### src/rtl/btb_lookup.sv
// btb_lookup: 8-set 2-way BTB with a registered one-cycle lookup and an EX-side set read/write port
module btb_lookup (
    input  logic         clk,
    input  logic         rst,
    input  logic [31:0]  if_pc,
    input  logic         if_stall,
    output logic         predict_hit,
    output logic         predict_taken,
    output logic [31:0]  predict_target,
    input  logic [2:0]   update_index,
    output logic [127:0] update_set,
    output logic [7:0]   update_lru,
    input  logic         update_en,
    input  logic [127:0] write_set,
    input  logic         next_lru_write
);
    logic [127:0] array_q [8];
    logic [127:0] array_d [8];
    logic [7:0]   lru_q, lru_d;
    logic         hit_q, hit_d, taken_q, taken_d;
    logic [31:0]  target_q, target_d;
    logic [127:0] rd_set;
    logic [63:0]  rd_way;
    logic [2:0]   rd_idx;
    logic         m1, m2, hit;
    logic         unused_bits;

    assign rd_idx = if_pc[4:2];
    assign rd_set = array_q[rd_idx];
    assign m1 = rd_set[127] && rd_set[126:100] == if_pc[31:5];
    assign m2 = rd_set[63] && rd_set[62:36] == if_pc[31:5];
    assign hit = m1 || m2;
    assign rd_way = m1 ? rd_set[127:64] : rd_set[63:0];
    assign unused_bits = ^{if_pc[1:0], rd_way[63:36], rd_way[2:0]};

    // read-side LRU first so a same-set update write overrides it
    always_comb begin
        array_d = array_q;
        lru_d = lru_q;
        hit_d = hit_q;
        taken_d = taken_q;
        target_d = target_q;
        if (!if_stall) begin
            hit_d = hit;
            taken_d = hit && rd_way[3];
            target_d = hit ? rd_way[35:4] : '0;
            if (hit) lru_d[rd_idx] = !m1;
        end
        if (update_en) begin
            array_d[update_index] = write_set;
            lru_d[update_index] = next_lru_write;
        end
    end

    always_ff @(posedge clk) begin
        if (rst) begin
            array_q <= '{default: '0};
            lru_q <= '0;
            hit_q <= 1'b0;
            taken_q <= 1'b0;
            target_q <= '0;
        end else begin
            array_q <= array_d;
            lru_q <= lru_d;
            hit_q <= hit_d;
            taken_q <= taken_d;
            target_q <= target_d;
        end
    end

    assign predict_hit = hit_q;
    assign predict_taken = taken_q;
    assign predict_target = target_q;
    assign update_set = array_q[update_index];
    assign update_lru = lru_q;
endmodule
### config.mk
export PLATFORM = asap7
export DESIGN_NAME = btb_lookup
export DESIGN_NICKNAME = d
export VERILOG_FILES = /design/src/rtl/btb_lookup.sv
export SDC_FILE = /design/constraint.sdc
export NUM_CORES = 2
export LEC_CHECK = 0
export ABC_AREA = 1
export BUFFER_PORTS_ARGS = -buffer_cell BUFx2_ASAP7_75t_R
export CAP_MARGIN = 10
export CELL_PAD_IN_SITES_DETAIL_PLACEMENT = 0
export CELL_PAD_IN_SITES_GLOBAL_PLACEMENT = 1
export CORE_MARGIN = 2
export CORE_UTILIZATION = 40
export CORNER = BC
export DETAILED_ROUTE_END_ITERATION = 8
export PLACE_DENSITY_LB_ADDON = 0.1
export SYNTH_ARGS = -nofsm -noshare
export SYNTH_HDL_FRONTEND = slang
export SYNTH_SLANG_ARGS = --single-unit
### constraint.sdc
# times in ps, capacitances in fF
create_clock -name clk -period 740 [get_ports clk]
set_clock_uncertainty 5 [all_clocks]
set_input_delay 148 -clock clk [delete_from_list [all_inputs] [get_ports clk]]
set_output_delay 148 -clock clk [all_outputs]
set_load 2 [all_outputs]
### asap7_excerpts/config.mk
# Some lines of asap7/config.mk
# The design's config.mk overrides what is set with ?=.
export DONT_USE_CELLS          = *x1p*_ASAP7* *xp*_ASAP7*
export DONT_USE_CELLS          += SDF* ICG*
export PLACE_DENSITY ?= 0.60
export MIN_ROUTING_LAYER       ?= M2
export MIN_CLK_ROUTING_LAYER   ?= M4
export MAX_ROUTING_LAYER       ?= M7
### asap7_excerpts/tech.lef
# Some lines of asap7/lef/asap7_tech_1x_201209.lef
LAYER M2
  TYPE ROUTING ;
  DIRECTION HORIZONTAL ;
  WIDTH 0.018 ;
  PITCH 0.045 0.036 ;
END M2
LAYER M3
  TYPE ROUTING ;
  DIRECTION VERTICAL ;
  PITCH 0.036 ;
  WIDTH 0.018 ;
END M3
LAYER M4
  TYPE ROUTING ;
  DIRECTION HORIZONTAL ;
  PITCH 0.048 ;
  WIDTH 0.024 ;
END M4
LAYER M5
  TYPE ROUTING ;
  DIRECTION VERTICAL ;
  PITCH 0.048 ;
  WIDTH 0.024 ;
END M5
LAYER M6
  TYPE ROUTING ;
  DIRECTION HORIZONTAL ;
  PITCH 0.064 ;
  WIDTH 0.032 ;
END M6
LAYER M7
  TYPE ROUTING ;
  DIRECTION VERTICAL ;
  PITCH 0.064 ;
  WIDTH 0.032 ;
  TYPE ROUTING ;
  DIRECTION VERTICAL ;
END M7
# Some lines of asap7/lef/asap7sc7p5t_28_R_1x_220121a.lef
SITE asap7sc7p5t
  CLASS CORE ;
  SIZE 0.054 BY 0.270 ;
END asap7sc7p5t
### asap7_excerpts/setRC.tcl
# Some lines of asap7/setRC.tcl
# kohm/um and fF/um, for estimates until the routed wires are extracted.
set_layer_rc -layer M2 -resistance 4.62311E-02 -capacitance 1.84542E-01
set_layer_rc -layer M3 -resistance 3.63251E-02 -capacitance 1.53955E-01
set_layer_rc -layer M4 -resistance 2.03083E-02 -capacitance 1.89434E-01
set_layer_rc -layer M5 -resistance 1.93005E-02 -capacitance 1.71593E-01
set_layer_rc -layer M6 -resistance 1.18619E-02 -capacitance 1.76146E-01
set_layer_rc -layer M7 -resistance 1.25311E-02 -capacitance 1.47030E-01
set_wire_rc -signal -resistance 3.23151E-02 -capacitance 1.73323E-01
set_wire_rc -clock -resistance 5.13971E-02 -capacitance 1.44549E-01
### asap7_excerpts/cells.lib
/* Excerpt of the cell library that the flow read, with its values unchanged. It holds, for a
   selection of cell families, the type with the most total area after synthesis. Some cells of the
   worst setup path after synthesis are included. Delay tables are given for some arcs of that path,
   cut to the rows and columns near its slews and loads. Units and nominal conditions, the same in
   each file, are given once. Other cells, attributes and tables are omitted. */
/* asap7/lib/NLDM/asap7sc7p5t_AO_RVT_FF_nldm_211120.lib.gz */
library (asap7sc7p5t_AO_RVT_FF_nldm_211120) {
  delay_model : table_lookup;
  capacitive_load_unit (1,ff);
  leakage_power_unit : "1pW";
  time_unit : "1ps";
  voltage_unit : "1V";
  nom_temperature : 0;
  nom_voltage : 0.77;
  operating_conditions (PVT_0P77V_0C) {
    process : 1;
    temperature : 0;
    voltage : 0.77;
  }
  lu_table_template (delay_template_7x7_x1) {
    variable_1 : input_net_transition;
    variable_2 : total_output_net_capacitance;
  }
  cell (AOI21x1_ASAP7_75t_R) {
    area : 0.11664;
    pin (Y) {
      direction : output;
      function : "(!A1 * !B) + (!A2 * !B)";
      timing () {
        related_pin : "A2";
        timing_sense : negative_unate;
        timing_type : combinational;
        cell_fall (delay_template_7x7_x1) {
          index_1 ("20, 40");
          index_2 ("0.36, 0.72");
          values ( \
            "7.27869, 8.257", \
            "8.80713, 10.0276" \
          );
        }
      }
    }
    pin (A1) {
      direction : input;
      capacitance : 1.23979;
      rise_capacitance : 1.22328;
      fall_capacitance : 1.23979;
    }
    pin (A2) {
      direction : input;
      capacitance : 1.08977;
      rise_capacitance : 1.08884;
      fall_capacitance : 1.08977;
    }
    pin (B) {
      direction : input;
      capacitance : 1.24162;
      rise_capacitance : 1.24162;
      fall_capacitance : 1.23913;
    }
  }
}
/* asap7/lib/NLDM/asap7sc7p5t_INVBUF_RVT_FF_nldm_220122.lib.gz */
library (asap7sc7p5t_INVBUF_RVT_FF_nldm_211120) {
  lu_table_template (delay_template_7x7_x1) {
    variable_1 : input_net_transition;
    variable_2 : total_output_net_capacitance;
  }
  cell (BUFx2_ASAP7_75t_R) {
    area : 0.0729;
    pin (Y) {
      direction : output;
      function : "A";
      timing () {
        related_pin : "A";
        timing_sense : positive_unate;
        timing_type : combinational;
        cell_fall (delay_template_7x7_x1) {
          index_1 ("5, 10");
          index_2 ("5.76, 11.52, 23.04");
          values ( \
            "19.421, 26.363, 39.8217", \
            "21.0313, 27.9712, 41.4448" \
          );
        }
      }
    }
    pin (A) {
      direction : input;
      capacitance : 0.577042;
      rise_capacitance : 0.577042;
      fall_capacitance : 0.576706;
    }
  }
  cell (INVx1_ASAP7_75t_R) {
    area : 0.04374;
    leakage_power () {
      value : 32.6162;
    }
    pin (Y) {
      direction : output;
      function : "!A";
      timing () {
        related_pin : "A";
        timing_sense : negative_unate;
        timing_type : combinational;
        cell_rise (delay_template_7x7_x1) {
          index_1 ("10, 20");
          index_2 ("1.44, 2.88, 5.76, 11.52");
          values ( \
            "8.77241, 12.5882, 20.1878, 35.2695", \
            "11.5546, 16.0743, 23.6779, 38.7117" \
          );
        }
      }
    }
    pin (A) {
      direction : input;
      capacitance : 0.683716;
      rise_capacitance : 0.683678;
      fall_capacitance : 0.683716;
    }
  }
}
/* asap7/lib/NLDM/asap7sc7p5t_OA_RVT_FF_nldm_211120.lib.gz */
library (asap7sc7p5t_OA_RVT_FF_nldm_211120) {
  cell (OA21x2_ASAP7_75t_R) {
    area : 0.10206;
    leakage_power () {
      value : 118.393;
    }
    pin (Y) {
      direction : output;
      function : "(A1 * B) + (A2 * B)";
    }
    pin (A1) {
      direction : input;
      capacitance : 0.618357;
      rise_capacitance : 0.61012;
      fall_capacitance : 0.618357;
    }
    pin (A2) {
      direction : input;
      capacitance : 0.64849;
      rise_capacitance : 0.64849;
      fall_capacitance : 0.648421;
    }
    pin (B) {
      direction : input;
      capacitance : 0.636321;
      rise_capacitance : 0.636321;
      fall_capacitance : 0.629252;
    }
  }
}
/* asap7/lib/NLDM/asap7sc7p5t_SIMPLE_RVT_FF_nldm_211120.lib.gz */
library (asap7sc7p5t_SIMPLE_RVT_FF_nldm_250407) {
  lu_table_template (delay_template_7x7) {
    variable_1 : input_net_transition;
    variable_2 : total_output_net_capacitance;
  }
  cell (NAND2x1_ASAP7_75t_R) {
    area : 0.08748;
    cell_leakage_power : 73.0228;
    leakage_power () {
      value : 73.0228;
    }
    pin (Y) {
      direction : output;
      function : "(!A) + (!B)";
    }
    pin (A) {
      direction : input;
      capacitance : 1.07898;
      rise_capacitance : 1.07898;
      fall_capacitance : 1.04531;
    }
    pin (B) {
      direction : input;
      capacitance : 1.08055;
      rise_capacitance : 1.07894;
      fall_capacitance : 1.08055;
    }
  }
  cell (OR5x1_ASAP7_75t_R) {
    area : 0.11664;
    pin (Y) {
      direction : output;
      function : "(A) + (B) + (C) + (D) + (E)";
      timing () {
        related_pin : "C";
        timing_sense : positive_unate;
        timing_type : combinational;
        cell_fall (delay_template_7x7) {
          index_1 ("10, 20");
          index_2 ("1.44, 2.88, 5.76");
          values ( \
            "33.8577, 39.0094, 47.5047", \
            "35.6496, 40.7989, 49.2955" \
          );
        }
      }
    }
    pin (A) {
      direction : input;
      capacitance : 0.56734;
      rise_capacitance : 0.56734;
      fall_capacitance : 0.565436;
    }
    pin (B) {
      direction : input;
      capacitance : 0.522478;
      rise_capacitance : 0.511084;
      fall_capacitance : 0.522478;
    }
    pin (C) {
      direction : input;
      capacitance : 0.520474;
      rise_capacitance : 0.508527;
      fall_capacitance : 0.520474;
    }
    pin (D) {
      direction : input;
      capacitance : 0.52088;
      rise_capacitance : 0.508005;
      fall_capacitance : 0.52088;
    }
    pin (E) {
      direction : input;
      capacitance : 0.561649;
      rise_capacitance : 0.547954;
      fall_capacitance : 0.561649;
    }
  }
}
/* asap7/lib/NLDM/asap7sc7p5t_SEQ_RVT_FF_nldm_220123.lib */
library (asap7sc7p5t_SEQ_RVT_FF_nldm_220123) {
  cell (DFFHQNx1_ASAP7_75t_R) {
    area : 0.2916;
    leakage_power () {
      value : 150.698;
    }
    pin (QN) {
      direction : output;
      function : "IQN";
    }
    pin (CLK) {
      direction : input;
      capacitance : 0.52201;
      rise_capacitance : 0.517449;
      fall_capacitance : 0.52201;
    }
    pin (D) {
      direction : input;
      capacitance : 0.62135;
      rise_capacitance : 0.62135;
      fall_capacitance : 0.619256;
    }
    ff (IQN,IQNN) {
      clocked_on : "CLK";
      next_state : "!D";
    }
  }
}
After elaboration in Yosys (flattened, before gate mapping)
Cells that the tools add are included.
{ "op_classes": {"addsub": 0, "multipliers": 0, "div": 0, "magnitude_cmp": 7, "n_eq_ne": 2, "shift": 0, "muxes": 20, "bitwise_logic": 2, "n_reduce_logical": 8} }
{ "op_table": {"columns": ["operator", "count"], "rows": [
  ["1024-bit bitwise mux", 1],
  ["128-bit binary-select mux with 3-bit select", 2],
  ["128-bit two-way mux", 5],
  ["128-bit demux with 3-bit select", 1],
  ["27-bit == test", 2],
  ["36-bit two-way mux", 1],
  ["32-bit two-way mux", 1],
  ["8-bit two-way mux", 3],
  ["8-bit bitwise mux", 2],
  ["4-bit >= comparator (second input constant)", 2],
  ["3-bit by 4-bit less-than comparator with 1-bit output (second input constant)", 2],
  ["3-bit NOT with 4-bit output", 2],
  ["1-bit demux with 3-bit select", 2],
  ["3-bit by 1-bit >= comparator with 1-bit output (second input constant)", 2],
  ["1-bit logical AND", 6],
  ["4-bit by 1-bit less-than comparator with 1-bit output (second input constant)", 1],
  ["1-bit two-way mux", 2],
  ["1-bit zero test", 1],
  ["1-bit logical OR", 1]
]} }
{ "word_totals": {"register_bits": 1066, "latchBits": 0, "ramBits": 0, "mem_bits_ro": 0, "in_bits": 168, "out_inout_bits": 170, "elab_cells": 51, "memories": 0} }

Depth between registers and ports, before layout
{ "logic_depth": {"ltp_word": 12, "depth_mapped": 19, "ltp_nobuf": 15} }

Worst setup path after synthesis
Ideal clock, no wire load.
{ "synth_path": {"path_kind": "input-to-output", "from": "in update_index[0]", "to": "out update_set[107]", "arrival_time_ps": 313.1, "slack_ps": 273.9, "cell_stages": 7, "n_path_buf": 4, "path_cell_list": "BUFx2 INVx1 BUFx2 BUFx2 BUFx2 AOI21x1 OR5x1"} }
{ "synth_between": {"elab_chain_cells": 4} }
{ "synth_rtl": {"columns": ["item", "line_no", "text"], "rows": [
  ["from (decl)", "10", "input logic [2:0] update_index,"],
  ["3-bit NOT with 4-bit output (not written as such)", "74", "assign update_set = array_q[update_index];"],
  ["128-bit binary-select mux with 3-bit select", "74", null],
  ["128-bit two-way mux (not written as such) (2 in series)", "74", null],
  ["to (decl)", "11", "output logic [127:0] update_set,"]
]} }
Every way passes these cells. The select of a mux whose other input is x is not followed.

Final worst setup path
{ "layout_path": {"from": "in update_index[1]", "to": "out update_set[31]"} }
Same word-level chain as after synthesis.

Use of the excerpt's cells after synthesis
{ "synth_cells_by_type": {"columns": ["cell_type", "count", "total_area_um2"], "rows": [
  ["DFFHQNx1", 1066, 310.846],
  ["OA21x2", 1950, 199.017],
  ["NAND2x1", 844, 73.833],
  ["INVx1", 1073, 46.933],
  ["BUFx2", 607, 44.250],
  ["AOI21x1", 348, 40.591],
  ["OR5x1", 127, 14.813],
  ["types not in the excerpt (24)", 1781, 195.066],
  ["total", 7796, 925.349]
]} }

Slew, load and delay along the worst setup path after synthesis
Ideal clock, no wire load.
{ "synth_path_start": {"path_kind": "input-to-output", "input_arrival_ps": 148.0} }
{ "synth_path_arcs": {"columns": ["cell_type", "pins", "edge_in_out", "in_slew_ps", "output_load_fF", "cell_delay_ps", "out_arrival_ps"], "rows": [
  ["BUFx2", "A to Y", "fall to fall", 0.0, 5.85, 17.9, 165.9],
  ["INVx1", "A to Y", "fall to rise", 17.5, 4.60, 19.7, 185.7],
  ["BUFx2", "A to Y", "rise to rise", 30.3, 5.77, 25.5, 211.1],
  ["BUFx2", "A to Y", "rise to rise", 20.5, 7.20, 25.5, 236.7],
  ["BUFx2", "A to Y", "rise to rise", 24.4, 10.89, 31.2, 267.9],
  ["AOI21x1", "A2 to Y", "rise to fall", 35.2, 0.52, 9.0, 276.9],
  ["OR5x1", "C to Y", "fall to fall", 11.9, 2.00, 36.2, 313.1]
]} }
{ "synth_capture": {"arrival_time_ps": 313.1, "t_required_ps": 587.0, "slack_ps": 273.9} }

==> flow_summary.json <==
{
  "run_status": "finished clean",
  "pwr-share-comb": 0.171,
  "syn_area_per_cell_um2": 0.1187,
  "rrSetupSlack_ps": 375,
  "cts_root_buf": "BUFx16f",
  "hold_path_class": "reg2reg",
  "ant_nets": 0,
  "cts_buffers": 59,
  "wl_m4_um": 3056,
  "fin_util": 0.4215,
  "cap_violations": 0,
  "fin_crit_sh": 0.8155,
  "wl_um": 32770,
  "fin_crit_ps": 603.5,
  "grt-ovfl-total": 0,
  "first_pass_iters": 4,
  "areaGrowthSynthToFinish_pct": 4.495,
  "synth_top_area_cell": "DFFHQNx1",
  "via_per_inst": 9.183,
  "hold_viol": 0,
  "crit_top_cell": "BUFx2",
  "grt_util_all_layers": 0.1379,
  "htreeDepth": 2,
  "max_stage_delay_ps": 47,
  "clock-sinks": 1066,
  "ios": 338,
  "multi_input_area_um2": 516.5,
  "crit_chain": "BUFx2, NOR2x2, AND2x2, INVx2, BUFx6f, NOR2x1, OR5x1, BUFx2",
  "wl_m3_um": 15930,
  "cp_max_fo": 20,
  "yosysUniqueCellTypes": 31,
  "worst_r2r_endpoint": "predict_target[19]$_SDFFE_PP0N_",
  "cts_tree": "done",
  "synthTopCellsByArea": "DFFHQNx1 (34%), OA21x2 (22%), NAND2x1 (8.0%), INVx1 (5.1%), BUFx2 (4.8%)",
  "setup_viol": 0,
  "grt_max_degree": 126,
  "antennaDiodeCount": 0,
  "leakagePower_nw": 680.0,
  "place.gp.congestion": 0.5890,
  "via_count": 75060,
  "worstHoldStart": "array_q[66]$_SDFFE_PP0P_",
  "ctsLongestPathBuffers": 3,
  "drtIter0Drc": 1252,
  "synth_top_area_frac": 0.3359,
  "setup.worst_path.class": "in2out",
  "slew_headroom": 0.1431,
  "r2r_start": "array_q[829]$_SDFFE_PP0P_",
  "hold_end": "array_q[66]$_SDFFE_PP0P_",
  "worstHoldPathCells": 1,
  "switching_power_mw": 1.465,
  "netlist_instances": 7796,
  "rsz0062_at_grt": "no",
  "die_w_um": 52.10,
  "drcViolationCount": 0,
  "start_util": 0.4033,
  "final_max_slew_viol_count": 0,
  "worstMarginPinSlew_ps": 274.2,
  "required_ps": 587,
  "clk_latency_ps": 84,
  "placed_cell_area_um2": 932.1,
  "core.rowCount": 177,
  "p_int_mw": 3.972,
  "ys_ff_latch": 1066,
  "clockPowerShare": 0.402,
  "io_buffer_count": 335,
  "crit_slowest_cell": "AND2x2",
  "yosysWarnings": 1,
  "reg2reg_depth": 14,
  "vdd_drop_max_uv": 3065,
  "wl_m2_um": 12830,
  "clk_pin_slew_ps": 13,
  "postLayoutCellArea_um2": 966.9,
  "wl_per_cell_um": 4.009,
  "drive_gt1_frac": 0.3674,
  "holdBufCountCts": 0,
  "chipHeight_um": 52.10,
  "grt_first_pass_wirelength_um": 44720,
  "setup_tns_ps": 0,
  "register_area_um2": 310.8,
  "synth_area_um2": 925.3,
  "core_area_mm2": 0.002294,
  "power_density_mw_per_mm2": 5623,
  "postCtsSetupBuffers": 0,
  "cts_resized": 0,
  "grt_pass1_vias": 62550,
  "critPathLaunchType": "primary input",
  "cp-end-kind": "output pin",
  "power_frac_seq": 0.426,
  "final_nets": 7850,
  "syn_nets": 7964,
  "dp_hpwl_um": 19600,
  "p_sw_frac": 0.2694,
  "dieArea_mm2": 0.002714,
  "arrival_ps": 451,
  "clock.fmax_mhz": 1657,
  "seq_area_frac_synth": 0.3359,
  "fillCellCount": 11940
}
==> cell usage in the layout (no fill, tap or decap), types with 125 or more instances in the layout <==
cell type | synthesis | layout
AND3x1 | 125 | 125
AO21x1 | 259 | 259
AO32x1 | 202 | 202
AOI21x1 | 348 | 348
BUFx2 | 607 | 339
DFFHQNx1 | 1066 | 1066
INVx1 | 1073 | 1062
NAND2x1 | 844 | 844
NAND3x1 | 188 | 188
NOR2x1 | 385 | 380
OA211x2 | 172 | 172
OA21x2 | 1950 | 1950
OR5x1 | 127 | 127
==> critical path: cells and delay by family <==
kind                   cells  cell delay (ps)
buffers and inverters      4              103
and+or+nand+nor            4              127
==> cells by family after synthesis <==
logic type | count (synthesis) | share of synthesized area
AO/OA/AOI/OAI | 3128 | 0.3572
buffers and inverters | 1756 | 0.1069
XOR/XNOR | 39 | 0.006759
AND/OR/NAND/NOR | 1807 | 0.1933
flip-flops | 1066 | 0.3359
==> worst max-delay path by stage <==
stage / start / endpoint / slack, ps / cells past startpoint
detailed placement: if_pc[2] / predict_target[6]$_SDFFE_PP0N_ / 127 / 19
floorplan: update_index[0] / update_set[107] / 274 / 7
global placement: if_pc[2] / predict_target[6]$_SDFFE_PP0N_ / 132 / 19
global route: update_index[1] / update_set[31] / 138 / 8
finish: update_index[1] / update_set[31] / 136 / 8
CTS: update_index[1] / update_set[31] / 162 / 8
==> registers in the layout, summed over array words and instances, names as in the netlist <==
register / cells
predict_hit: 1
predict_taken: 1
array_q: 1024
update_lru: 8
predict_target: 32
==> through the flow <==
step           setup WS, ps  hold slack (ps)  power (mW)  std cells
2_1_floorplan         273.9            30.05       3.104       7796
3_3_place_gp          131.7            30.94       3.312       8061
3_5_place_dp          126.6            31.14       3.313       8062
4_1_cts               161.5            31.44       5.441       8172
5_1_grt               138.3            32.56       5.543       8174
6_report              136.5            31.25       5.437       8174
==> synthesized netlist by cell type <==
cell and count:
XOR2x2 38, AOI21x1 348, AOI22x1 1, BUFx4f 9
NOR2x2 5, AO21x1 259, OAI22x1 38, XNOR2x2 1
INVx3 3, NAND2x1 844, OR4x1 67, OA21x2 1950
NAND2x2 3, AO22x1 35, BUFx3 48, AND2x2 36
BUFx2 607, OA211x2 172, OR5x1 127, NAND3x1 188
BUFx6f 14, AND3x1 125, AO32x1 202, BUFx4 1
OAI21x1 123, BUFx5 1, DFFHQNx1 1066, INVx1 1073
NOR3x1 26, NOR2x1 385, OR2x2 1
==> power groups by stage <==
stage	Sequential (mW)	Combinational (mW)	Clock [mW]
after floorplan	2.39	0.715	0
after global placement	2.39	0.919	0
after detailed placement	2.39	0.920	0
after CTS	2.32	0.923	2.20
after global routing	2.32	0.963	2.26
final	2.32	0.931	2.19
==> routing by layer <==
metal / GRT usage / vias up / share of wire
M6: 0 / 2 / 0
M3: 0.2870 / 5021 / 0.49
M2: 0.3243 / 43490 / 0.39
M7: 0 / - / 0.000092
M4: 0.03003 / 464 / 0.093
M1: - / 26080 / -
M5: 0.02599 / 4 / 0.029
==> cell type report <==
| cell class | count | area share |
|---|---|---|
| flip-flops and latches | 1066 | 0.3215 |
| multi-input cells | 4974 | 0.5342 |
| inverters | 1076 | 0.04919 |
| clock inverters | 11 | 0.001478 |
| repair buffers | 505 | 0.04644 |
| clock buffers | 99 | 0.03391 |
| well taps | 443 | 0.01336 |
No activity file was read; power rests on OpenSTA's default activity.
